`src/rtl/fp_mul_pkg.sv`:
```
// fp_mul_pkg: shared definitions for the single-precision FP multiplier
// back end. Holds special-value class and rounding-mode encodings,
// binary32 format constants, flag bit positions and a small packing helper.
package fp_mul_pkg;

    typedef enum logic [1:0] {
        CLS_NORMAL = 2'b00,
        CLS_ZERO   = 2'b01,
        CLS_INF    = 2'b10,
        CLS_NAN    = 2'b11
    } fp_class_e;

    typedef enum logic [1:0] {
        RM_RNE = 2'b00,   // nearest, ties to even
        RM_RTZ = 2'b01,   // toward zero
        RM_RUP = 2'b10,   // toward +inf
        RM_RDN = 2'b11    // toward -inf
    } fp_rm_e;

    localparam int          BIAS       = 127;
    localparam int          EXP_MAX    = 255;
    localparam int          EXP_FLD_W  = 8;
    localparam int          FRAC_FLD_W = 23;
    localparam logic [31:0] QNAN       = 32'h7FC0_0000;

    // out_flags = {overflow, underflow, inexact}
    localparam int FLG_OVF = 2;
    localparam int FLG_UNF = 1;
    localparam int FLG_INX = 0;

    function automatic logic [31:0] fp_inf(input logic sign);
        return {sign, 8'hFF, 23'h0};
    endfunction

    function automatic logic [31:0] fp_zero(input logic sign);
        return {sign, 31'h0};
    endfunction

endpackage

```
`src/rtl/fp_round_pack.sv`:
```
// fp_round_pack: combinational round / range-check / pack of a normalised
// mantissa into an IEEE-754 binary32 word. Shared with the future FP adder.
//
// Ports:
//   sign   in   result sign
//   cls    in   special-value class (fp_class_e)
//   man    in   FRAC_W fraction bits after normalisation (hidden bit dropped)
//   g, st  in   guard and sticky bits below the fraction
//   e_in   in   signed biased exponent before rounding
//   rm     in   rounding mode, only with FP_ROUND_MODES_EN defined
//   result out  packed binary32
//   flags  out  {overflow, underflow, inexact}
//
// Optional feature macro: FP_ROUND_MODES_EN (adds rm, directed rounding and
// overflow saturation to max-finite). Without it the block rounds RNE only.
module fp_round_pack
    import fp_mul_pkg::*;
#(
    parameter int EXP_W  = 11,
    parameter int FRAC_W = 23
) (
    input  logic                    sign,
    input  logic [1:0]              cls,
    input  logic [FRAC_W-1:0]       man,
    input  logic                    g,
    input  logic                    st,
    input  logic signed [EXP_W-1:0] e_in,
`ifdef FP_ROUND_MODES_EN
    input  logic [1:0]              rm,
`endif
    output logic [31:0]             result,
    output logic [2:0]              flags
);

    localparam logic signed [EXP_W-1:0] E_MAX = EXP_W'(EXP_MAX);
    localparam logic signed [EXP_W-1:0] E_MIN = EXP_W'(1);

    logic                    round_up;
    logic                    sat;      // overflow goes to max-finite, not inf
    logic                    carry;
    logic [FRAC_W-1:0]       man_r;
    logic signed [EXP_W-1:0] exp_r;
    logic                    inexact;

    assign inexact = g | st;

    always_comb begin
        round_up = g & (st | man[0]);
        sat      = 1'b0;
`ifdef FP_ROUND_MODES_EN
        case (rm)
            RM_RNE: round_up = g & (st | man[0]);
            RM_RTZ: round_up = 1'b0;
            RM_RUP: round_up = ~sign & inexact;
            RM_RDN: round_up = sign & inexact;
            default: round_up = 1'b0;
        endcase
        // Modes that never round away from zero on this sign stop at max-finite.
        sat = (rm == RM_RTZ) | ((rm == RM_RUP) & sign) | ((rm == RM_RDN) & ~sign);
`endif
    end

    // All-ones fraction plus one carries into the exponent and leaves man_r=0.
    assign {carry, man_r} = {1'b0, man} + {{FRAC_W{1'b0}}, round_up};
    assign exp_r          = e_in + {{(EXP_W-1){1'b0}}, carry};

    always_comb begin
        result = '0;
        flags  = '0;
        case (cls)
            CLS_ZERO: result = fp_zero(sign);
            CLS_INF:  result = fp_inf(sign);
            CLS_NAN:  result = QNAN;
            default: begin
                if (exp_r >= E_MAX) begin
                    result          = sat ? {sign, 8'hFE, 23'h7F_FFFF} : fp_inf(sign);
                    flags[FLG_OVF]  = 1'b1;
                    flags[FLG_INX]  = 1'b1;
                end else if (exp_r < E_MIN) begin
                    // No subnormal output: anything below the normal range flushes.
                    result          = fp_zero(sign);
                    flags[FLG_UNF]  = 1'b1;
                    flags[FLG_INX]  = 1'b1;
                end else begin
                    result          = {sign, exp_r[EXP_FLD_W-1:0], man_r[FRAC_W-1 -: FRAC_FLD_W]};
                    flags[FLG_INX]  = inexact;
                end
            end
        endcase
    end

endmodule

```
`src/rtl/fp_mul_norm_round.sv`:
```
// fp_mul_norm_round: two-stage normalise + round/pack stage behind the
// 24x24 mantissa multiplier of the binary32 FP multiplier.
//   stage 1: pick the product's leading bit, extract fraction/guard/sticky,
//            adjust exponent.
//   stage 2: round, range check and pack (fp_round_pack), registered output.
// Valid/ready on both sides, one result per cycle, 2-cycle latency.
//
// Ports:
//   clk, rst_n          clock, asynchronous active-low reset
//   in_valid/in_ready   upstream handshake
//   in_sign             result sign
//   in_exp              signed exponent sum ea+eb-127
//   in_prod             unsigned 2*MAN_W mantissa product (top two bits != 00
//                       for the normal class)
//   in_class            fp_class_e
//   rm                  rounding mode, only with FP_ROUND_MODES_EN defined
//   out_valid/out_ready downstream handshake
//   out_result          packed binary32
//   out_flags           {overflow, underflow, inexact}
//
// Optional feature macro: FP_ROUND_MODES_EN.
// The packed output is binary32, so MAN_W is expected to stay at 24.
module fp_mul_norm_round
    import fp_mul_pkg::*;
#(
    parameter int EXP_W = 10,
    parameter int MAN_W = 24
) (
    input  logic                    clk,
    input  logic                    rst_n,
    input  logic                    in_valid,
    output logic                    in_ready,
    input  logic                    in_sign,
    input  logic signed [EXP_W-1:0] in_exp,
    input  logic [2*MAN_W-1:0]      in_prod,
    input  logic [1:0]              in_class,
`ifdef FP_ROUND_MODES_EN
    input  logic [1:0]              rm,
`endif
    output logic                    out_valid,
    input  logic                    out_ready,
    output logic [31:0]             out_result,
    output logic [2:0]              out_flags
);

    localparam int PROD_W = 2 * MAN_W;
    localparam int FRAC_W = MAN_W - 1;
    // One extra bit so the +1 from normalising and the +1 from rounding can
    // never wrap, whatever EXP_W is chosen.
    localparam int EI_W   = EXP_W + 1;

    typedef struct packed {
        logic              sign;
        logic [1:0]        cls;
        logic [FRAC_W-1:0] man;
        logic              g;
        logic              st;
        logic [EI_W-1:0]   exp;
`ifdef FP_ROUND_MODES_EN
        logic [1:0]        rm;
`endif
    } s1_t;

    logic [2:1]  vld_pipe;   // [1] stage-1 register, [2] output register
    logic        s2_advance;
    s1_t         s1_d, s1_q;
    logic [31:0] rp_result;
    logic [2:0]  rp_flags;

    assign out_valid  = vld_pipe[2];
    assign s2_advance = ~vld_pipe[2] | out_ready;
    assign in_ready   = ~vld_pipe[1] | s2_advance;

    // Stage 1: normalise. The product of two [1,2) mantissas lies in [1,4),
    // so the leading one is at bit PROD_W-1 or PROD_W-2.
    always_comb begin
        s1_d      = '0;
        s1_d.sign = in_sign;
        s1_d.cls  = in_class;
`ifdef FP_ROUND_MODES_EN
        s1_d.rm   = rm;
`endif
        if (in_prod[PROD_W-1]) begin
            s1_d.man = in_prod[PROD_W-2 -: FRAC_W];
            s1_d.g   = in_prod[MAN_W-1];
            s1_d.st  = |in_prod[MAN_W-2:0];
            s1_d.exp = {in_exp[EXP_W-1], in_exp} + {{EXP_W{1'b0}}, 1'b1};
        end else begin
            s1_d.man = in_prod[PROD_W-3 -: FRAC_W];
            s1_d.g   = in_prod[MAN_W-2];
            s1_d.st  = |in_prod[MAN_W-3:0];
            s1_d.exp = {in_exp[EXP_W-1], in_exp};
        end
    end

    fp_round_pack #(
        .EXP_W  (EI_W),
        .FRAC_W (FRAC_W)
    ) u_round_pack (
        .sign   (s1_q.sign),
        .cls    (s1_q.cls),
        .man    (s1_q.man),
        .g      (s1_q.g),
        .st     (s1_q.st),
        .e_in   ($signed(s1_q.exp)),
`ifdef FP_ROUND_MODES_EN
        .rm     (s1_q.rm),
`endif
        .result (rp_result),
        .flags  (rp_flags)
    );

    always_ff @(posedge clk or negedge rst_n) begin
        if (!rst_n) begin
            vld_pipe   <= '0;
            s1_q       <= '0;
            out_result <= '0;
            out_flags  <= '0;
        end else begin
            if (in_ready) begin
                vld_pipe[1] <= in_valid;
                if (in_valid) s1_q <= s1_d;
            end
            // Output register only loads on advance, so a stalled result holds.
            if (s2_advance) begin
                vld_pipe[2] <= vld_pipe[1];
                if (vld_pipe[1]) begin
                    out_result <= rp_result;
                    out_flags  <= rp_flags;
                end
            end
        end
    end

endmodule

```
`config.mk`:
```
export PLATFORM = asap7
export DESIGN_NAME = fp_mul_norm_round
export DESIGN_NICKNAME = d
export VERILOG_FILES = /design/src/rtl/fp_mul_pkg.sv /design/src/rtl/fp_round_pack.sv /design/src/rtl/fp_mul_norm_round.sv
export SDC_FILE = /design/constraint.sdc
export NUM_CORES = 1
export LEC_CHECK = 0
export ABC_AREA = 1
export BUFFER_PORTS_ARGS = -buffer_cell BUFx2_ASAP7_75t_R
export CAP_MARGIN = 20
export CORE_MARGIN = 1.2
export CORE_UTILIZATION = 52
export CORNER = TC
export CTS_CLUSTER_DIAMETER = 25
export DETAILED_ROUTE_END_ITERATION = 10
export MAX_ROUTING_LAYER = M5
export PLACE_DENSITY = 0.77
export SYNTH_ARGS = -nofsm -noshare
export SYNTH_HDL_FRONTEND = slang
export SYNTH_SLANG_ARGS = --single-unit
```
`constraint.sdc`:
```
# times in ps, capacitances in fF
create_clock -name clk -period 960 [get_ports clk]
set_input_delay 192 -clock clk [delete_from_list [all_inputs] [get_ports clk]]
set_output_delay 192 -clock clk [all_outputs]
set_load 0.5 [all_outputs]
```
==> impl_metrics.tcl, run 1 <==
set metrics [dict create \
    synth_top_area_share_pct 39.2 \
    hold_buffers 0 \
    start_util_pct 53.5 \
    grt_max_degree 77 \
    dp.cells 814 \
    num_rows 43 \
    rrSetupSlack_ps 369 \
    routed-wl-m3_um 604 \
    finClkSkew_ps 3.92 \
    worstPathRequired_ps 1001 \
    cts.reportedPaths.clkPinSlew_ps 22 \
    yosysMostFrequentCell "NOR2x1" \
    first_pass_iters 4 \
    min_path_type "reg -> reg" \
    num-nets-final 804 \
    max_slew.worst_pin.slew_ps 230 \
    ant_nets 0 \
    cap_viol_max_count 0 \
    drtIter0Drc 78 \
    wl_um 1380 \
    cts_max_path_buffers 2 \
    synth_ff_type "DFFASRHQNx1" \
    finalSetupViolCount 0 \
    syn2layout_area_growth_pct 18.1 \
    wl_m4_um 107 \
    grt_setup_unrepaired "no" \
    synth_cells 574 \
    cp_max_fo 21 \
    end_kind "register" \
    post-route-min-period_ps 591 \
    crit_type "reg -> reg" \
    hold_depth 1 \
    insertion_delay_ps 62 \
    coreArea_um2 137 \
    max_stage_delay_ps 111 \
    peakVddDrop_mv 1.27 \
    globalplace.congestion 0.677 \
    place_area_um2 84.8 \
    io_buffers 101 \
    ys_top_cells_by_count "NOR2x1, INVx1, DFFASRHQNx1, AO21x1, NAND2x1" \
    viasPerCell 6.29 \
    numCtsBuffers 9 \
    n_antenna_cell 0 \
    synth_cell_types 29 \
    wl_m2_um 611 \
    wire_per_inst_um 1.66 \
    r2r-end "out_result[2]$_DFFE_PN0P_" \
    finish.utilization_pct 63.2 \
    synth_area_um2 73.4 \
    num_vias 5218 \
    cts.sinks 76 \
    slew-limit-headroom_pct 28.0 \
    ctsHtreeMaxLevel 3 \
    fin_crit_sh_pct 61.6 \
    startpoint_type "register" \
    tns_ps 0 \
    design_area_um2 86.7 \
    syn_area_per_cell_um2 0.128 \
    pin_count 102 \
    leakagePower_nw 56.7 \
    slowest_stage "NAND3x1" \
    synth_seq_cells 76 \
    drc 0 \
    grt_pass1_vias 4949 \
    die_y_um 14.3 \
    clock.fmax_ghz 1.69 \
    final_cell_count_no_fill 829 \
    grt_usage_pct 11.0 \
    cp_top_family "simple AND/OR/NAND/NOR gates" \
    cts_tree "done" \
    power.density_nw_per_um2 2760 \
    whs_endpoint "s1_q[4]$_DFFE_PN0P_" \
    async_reset_ff_share_pct 100 \
    hold_start "s1_q[4]$_DFFE_PN0P_" \
    die_x_um 14.3 \
    yosys_warnings 1 \
    crit_buf_inv 1 \
    final-hold-violation-count 0 \
    slew_viol_final 0 \
    postCtsSetupBuffers 0 \
    drive_gt1_share_pct 24.9 \
    die_area_um2 204 \
    arrival_ps 632 \
    cts-root-buf "BUFx4" \
    status "finished, final reports clean" \
    r2r-start "s1_q[12]$_DFFE_PN0P_" \
    yosysSeqAreaShare_pct 39.2 \
    grt-ovfl-total 0 \
    rr_worst_depth 12 \
    grt_first_pass_wirelength_um 2300 \
    ctsResizeCount 0 \
    worstPathCellList "NOR2x2, NAND2x2, NOR2x2, NAND2x2, NOR3x2, AND3x2, AND2x2, XOR2x2, INVx1, AOI21x1, NAND3x1, OAI21x1" \
    synth_area_leaders "DFFASRHQNx1, NOR2x1, AO21x1" \
    netlist.top_cell.by_area "DFFASRHQNx1" \
    hpwl_um 1100 \
]
-- cell usage in the layout (no fill, tap or decap) --
master,synthesis,layout
AND2x2,39,39
AND3x1,16,16
AND3x2,1,1
AND4x1,1,1
AO21x1,61,61
AO22x1,2,2
AOI21x1,22,22
AOI22x1,1,1
BUFx10,0,1
BUFx2,21,102
BUFx3,0,2
BUFx4,0,9
BUFx8,0,4
DFFASRHQNx1,76,76
INVx1,85,84
INVx2,0,1
NAND2x1,43,43
NAND2x2,3,3
NAND3x1,12,12
NAND3x2,1,1
NOR2x1,87,87
NOR2x2,6,6
NOR3x1,4,4
NOR3x2,1,1
OA21x2,10,10
OAI21x1,40,40
OAI22x1,4,4
OR3x1,23,23
OR4x1,3,3
OR5x1,3,3
TIEHIx1,1,76
XOR2x2,5,5
-- sequential cells by signal, summed over array words and instances (netlist names) --
register and flops:
out_result 32, s1_q 39, vld_pipe 2, out_flags 3
-- logic make-up (layout without fill, tap and decap cells) --
logic type	after synthesis	count (layout)	share of synthesized area [%]
AO/OA/AOI/OAI	140	140	19.9
XOR/XNOR	5	5	1.09
buffers and inverters	109	203	7.71
flip-flops	76	76	39.2
other	1	76	0.0596
AND/OR/NAND/NOR	243	243	32.0
-- report_power, final --
part / switching [mW] / leakage [nW] / internal, mW
logic: 0.0439 / 41.7 / 0.0327
registers: 0.0118 / 12.6 / 0.0852
clock network: 0.0299 / 2.40 / 0.0360
total: 0.0857 / 56.7 / 0.154
-- final cells by class --
| cell class | count | area [um2] |
|---|---|---|
| fillers | 760 | 50.6 |
| multi-input cells | 388 | 38.9 |
| flip-flops and latches | 76 | 28.8 |
| repair buffers | 103 | 7.54 |
| inverters | 85 | 3.73 |
| tie cells | 76 | 3.32 |
| well taps | 86 | 2.51 |
| clock buffers | 15 | 1.90 |
-- stage by stage --
step | worst slack [ps] | total power, mW | hold slack [ps]
after global placement | 392 | 0.175 | 56.8
after CTS | 371 | 0.241 | 58.6
after floorplan | 527 | 0.159 | 54.8
final | 369 | 0.240 | 58.6
after global routing | 344 | 0.249 | 60.0
after detailed placement | 379 | 0.176 | 59.1
-- worst max path at each step --
| stage | start | endpoint | slack [ps] | cells past startpoint |
|---|---|---|---|---|
| global placement | s1_q[12]$_DFFE_PN0P_ | out_result[4]$_DFFE_PN0P_ | 392 | 12 |
| finish | s1_q[12]$_DFFE_PN0P_ | out_result[2]$_DFFE_PN0P_ | 369 | 12 |
| global route | s1_q[12]$_DFFE_PN0P_ | out_result[2]$_DFFE_PN0P_ | 344 | 14 |
| CTS | s1_q[12]$_DFFE_PN0P_ | out_result[18]$_DFFE_PN0P_ | 371 | 12 |
| floorplan | in_exp[1] | s1_q[9]$_DFFE_PN0P_ | 527 | 7 |
| detailed placement | s1_q[12]$_DFFE_PN0P_ | out_result[2]$_DFFE_PN0P_ | 379 | 12 |
-- per-layer routing --
layer  vias to the layer above  share of wire, %  track usage [%]
M1                        2088                 -                -
M2                        2816                44             21.0
M3                         265                44             15.0
M4                          49               7.8             2.25
M5                           0               4.1             3.44
M6                           0                 0                -
M7                           -                 0                -
No activity file was read; power rests on OpenSTA's default activity.
==> inputs of run 2 (changes only) <==
==> constraint.sdc (replaced) <==
# times in ps, capacitances in fF
create_clock -name clk -period 605 [get_ports clk]
set_input_delay 121 -clock clk [delete_from_list [all_inputs] [get_ports clk]]
set_output_delay 121 -clock clk [all_outputs]
set_load 0.5 [all_outputs]
==> run 2 against run 1 <==
Power grew 59%. Final area is 0.22% higher. Combinational power up 59%. Register-to-register slack got worse by 280 ps. Sequential power grew 58%. Setup slack lost 280 ps. Critical path depth is 1 higher. Fmax is 15% higher. Clock power up 61%. Global-route usage hardly changed. Utilization rose by 0.14 points.
==> impl_metrics.tcl, run 2 (synthesis gave the netlist of run 1 again) <==
set metrics [dict create \
    setup_slack_ps 93.1 \
    n_antenna_cell 0 \
    dp_slack_ps 100 \
    post-route-min-period_ps 512 \
    max_slew.worst_pin.slew_ps 225 \
    finish.utilization_pct 63.3 \
    first_pass_iters 4 \
    largest_reg_flops 39 \
    wire_per_inst_um 1.66 \
    fin_crit_sh_pct 84.6 \
    design_area_um2 86.9 \
    globalplace.congestion 0.659 \
    leakagePower_nw 56.9 \
    max_stage_delay_ps 106 \
    grt_usage_pct 11.0 \
    tns_ps 0 \
    timing.hold.ws_ps 57.4 \
    grt_max_degree 67 \
    pin_count 102 \
    peakVddDrop_mv 2.27 \
    hold_buffers 0 \
    cts-root-buf "BUFx4" \
    viasPerCell 6.24 \
    ant_nets 0 \
    coreArea_um2 137 \
    cp_max_fo 21 \
    r2r-start "s1_q[12]$_DFFE_PN0P_" \
    die_area_um2 204 \
    finalSetupViolCount 0 \
    clock.fmax_ghz 1.95 \
    drtIter0Drc 71 \
    hpwl_um 1120 \
    cts.reportedPaths.clkPinSlew_ps 23 \
    cts.sinks 76 \
    drive_gt1_share_pct 25.2 \
    crit_buf_inv 1 \
    slew_viol_final 0 \
    worstPathCellList "NOR2x2, NAND2x2, NOR2x2, NAND2x2, NOR2x2, NAND3x2, NOR2x1, INVx1, NAND2x1, NOR3x1, NOR2x1, NAND3x1, OAI21x1" \
    num_rows 43 \
    arrival_ps 565 \
    postCtsSetupBuffers 0 \
    cap_viol_max_count 0 \
    rrSetupSlack_ps 93 \
    numCtsBuffers 9 \
    top_regs "s1_q: 39 flops, out_result: 32 flops, out_flags: 3 flops" \
    worstPathRequired_ps 658 \
    drc 0 \
    final_cell_count_no_fill 832 \
    slew-limit-headroom_pct 29.5 \
    grt_setup_unrepaired "no" \
    num_vias 5193 \
    die_y_um 14.3 \
    regMostFlops "s1_q" \
    cts_max_path_buffers 2 \
    grt-ovfl-total 0 \
    ctsHtreeMaxLevel 3 \
    syn2layout_area_growth_pct 18.4 \
    ctsResizeCount 0 \
    die_x_um 14.3 \
    finalPower_uw 381 \
    cts_tree "done" \
    power.density_nw_per_um2 4380 \
    crit_start "s1_q[12]$_DFFE_PN0P_" \
    status "finished, final reports clean" \
    end_kind "register" \
    num-nets-final 806 \
    final_common_cell "BUFx2" \
    final-hold-violation-count 0 \
    hold_start "s1_q[4]$_DFFE_PN0P_" \
    crit_type "reg -> reg" \
    insertion_delay_ps 63 \
    dp.cells 816 \
    finClkSkew_ps 4.45 \
    min_path_type "reg -> reg" \
    place_area_um2 85.0 \
    startpoint_type "register" \
    start_util_pct 53.5 \
    slowest_stage "NAND3x1" \
    wl_um 1380 \
    grt_first_pass_wirelength_um 2320 \
    cp_top_family "simple AND/OR/NAND/NOR gates" \
    grt_pass1_vias 5010 \
    io_buffers 101 \
    final_cell_mix "BUFx2, NOR2x1, INVx1" \
    crit_top_cell "NOR2x2" \
]
## run 2: cell types whose count changed in the layout (fill, tap and decap cells not counted)
cell	change
BUFx3	+2
BUFx8	-2
BUFx10	+1
INVx3	+1
INVx4	+1
## run 2: layout make-up
type                            instances  area, um2
Fill cell                             717       50.4
Tie cell                               76       3.32
Inverter                               85       3.73
Clock inverter                          2      0.160
Multi-Input combinational cell        388       38.9
Tap cell                               86       2.51
Sequential cell                        76       28.8
Clock buffer                           14       1.75
Timing Repair Buffer                  105       7.71
## run 2: per-layer routing
layer,global-route usage (%),wire [um],vias to the layer above
M3,15.6,621,278
M2,20.2,568,2781
M1,-,-,2093
M6,-,0,0
M7,-,0,-
M4,2.72,144,41
M5,2.84,44,0
## run 2: power breakdown
part | internal (mW) | total [mW] | leakage [nW] | switching [mW]
registers | 0.135 | 0.153 | 12.6 | 0.0182
clock network | 0.0545 | 0.106 | 2.41 | 0.0512
logic | 0.0522 | 0.122 | 41.9 | 0.0699
## run 2: worst paths after layout
kind,end,cells after the start
max in group asynchronous,out_result[6]$_DFFE_PN0P_,2
worst max-delay path,out_result[6]$_DFFE_PN0P_,13
worst min-delay path,s1_q[4]$_DFFE_PN0P_,1
worst max register to register,out_result[6]$_DFFE_PN0P_,13
min in group asynchronous,out_result[30]$_DFFE_PN0P_,1
worst min register to register,s1_q[4]$_DFFE_PN0P_,1
==> inputs of run 3 (changes only) <==
==> constraint.sdc (replaced) <==
# times in ps, capacitances in fF
create_clock -name clk -period 510 [get_ports clk]
set_input_delay 102 -clock clk [delete_from_list [all_inputs] [get_ports clk]]
set_output_delay 102 -clock clk [all_outputs]
set_load 0.5 [all_outputs]
==> run 3 against run 2 <==
Sequential power increased by 19%. Register-to-register slack got worse by 49 ps. Power grew 15%. Final area is essentially flat. Via count up 0.21%. Critical path depth grew 1. Clock power increased by 6%. Global-route usage shrank 0.087 points. Critical path type unchanged. Die area did not move. Flip-flop and latch count stayed put.
==> impl_metrics.tcl, run 3 (synthesis gave the netlist of run 1 again) <==
set metrics [dict create \
    hpwl_um 1110 \
    finalPower_uw 439 \
    num-nets-final 808 \
    use_m4_pct 2.59 \
    die_y_um 14.3 \
    pin_count 102 \
    cp_max_fo 21 \
    n_antenna_cell 0 \
    slew-limit-headroom_pct 35.5 \
    top_regs "s1_q: 39 flops, out_result: 32 flops, out_flags: 3 flops" \
    wl_um 1360 \
    status "finished, final reports clean" \
    grt-ovfl-total 0 \
    tns_ps 0 \
    cap_viol_max_count 0 \
    regMostFlops "s1_q" \
    drc 0 \
    ctsHtreeMaxLevel 3 \
    grt_max_degree 67 \
    place_area_um2 85.2 \
    syn2layout_area_growth_pct 18.4 \
    fin_crit_sh_pct 91.4 \
    max_slew.worst_pin.slew_ps 206 \
    grt_first_pass_wirelength_um 2290 \
    cts.reportedPaths.clkPinSlew_ps 22 \
    setup_slack_ps 43.8 \
    worstPathRequired_ps 565 \
    grtUsagem2_pct 20.3 \
    startpoint_type "register" \
    ant_nets 0 \
    postCtsSetupBuffers 0 \
    io_buffers 101 \
    dp_slack_ps 46.8 \
    final_common_cell "BUFx2" \
    grt_setup_unrepaired "no" \
    first_pass_iters 2 \
    design_area_um2 86.9 \
    drive_gt1_share_pct 25.3 \
    peakVddDrop_mv 2.09 \
    arrival_ps 521 \
    globalplace.congestion 0.653 \
    die_x_um 14.3 \
    coreArea_um2 137 \
    post-route-min-period_ps 466 \
    cts_tree "done" \
    cts.sinks 76 \
    cts-root-buf "BUFx4" \
    final-hold-violation-count 0 \
    hold_buffers 0 \
    numCtsBuffers 9 \
    drtIter0Drc 90 \
    start_util_pct 53.5 \
    insertion_delay_ps 63 \
    power.density_nw_per_um2 5050 \
    grt-busiest-layer "M2" \
    min_path_type "in -> reg" \
    end_kind "register" \
    final_cell_mix "BUFx2, NOR2x1, INVx1" \
    num_vias 5204 \
    grt_pass1_vias 4902 \
    finalSetupViolCount 0 \
    wire_per_inst_um 1.64 \
    finClkSkew_ps 4.65 \
    slew_viol_final 0 \
    die_area_um2 204 \
    largest_reg_flops 39 \
    clock.fmax_ghz 2.15 \
    viasPerCell 6.25 \
    ctsResizeCount 0 \
    finish.utilization_pct 63.3 \
    grt_usage_pct 10.9 \
    crit_type "reg -> reg" \
    leakagePower_nw 56.9 \
    gr-usage-m3_pct 15.2 \
    num_rows 43 \
    cts_max_path_buffers 2 \
]
==> run 3: final cells by class <==
class	instances	area, um2
fill	763	50.4
timing repair buffer	107	7.95
inverter	85	3.73
sequential	76	28.8
clock inverter	1	0.0729
clock buffer	14	1.59
multi-input combinational	388	38.9
tie	76	3.32
tap	86	2.51
==> run 3: per-stage QoR <==
stage	hold WS (ps)	std cells
global route	45.8	833
global placement	56.9	818
CTS	48.6	833
finish	49.4	833
floorplan	54.8	649
detailed placement	57.8	818
==> run 3: power breakdown <==
part           leakage (nW)  internal [mW]  switching, mW
Sequential             12.6          0.160         0.0218
Combinational          42.3         0.0621         0.0832
Clock                  2.00         0.0558         0.0558
Total                  56.9          0.278          0.161
==> run 3: layer usage <==
metal	vias to the layer above	wire length [um]
M7	-	0
M5	0	43
M3	281	613
M6	0	0
M4	43	127
M1	2096	-
M2	2784	580
==> run 3: worst paths after layout <==
path | startpoint | to | slack [ps] | depth (start not counted)
min in group asynchronous | rst_n | out_result[28]$_DFFE_PN0P_ | 67 | 1
max in group asynchronous | rst_n | s1_q[17]$_DFFE_PN0P_ | 317 | 2
max reg2reg | s1_q[12]$_DFFE_PN0P_ | out_result[1]$_DFFE_PN0P_ | 44 | 14
max | s1_q[12]$_DFFE_PN0P_ | out_result[1]$_DFFE_PN0P_ | 44 | 14
min | out_ready | vld_pipe[2]$_DFFE_PN0P_ | 49 | 2
min reg2reg | s1_q[4]$_DFFE_PN0P_ | s1_q[4]$_DFFE_PN0P_ | 57 | 1
==> run 3: critical path: stages, from the launching register on <==
cell	delay [ps]
DFFASRHQNx1	79
NOR2x2	29
NAND2x2	25
NOR2x2	26
NAND2x2	31
NOR2x2	31
NAND3x2	29
NOR2x1	22
INVx1	20
NAND2x1	17
NOR3x1	22
NOR2x1	25
NAND3x1	22
BUFx3	48
OAI21x1	18
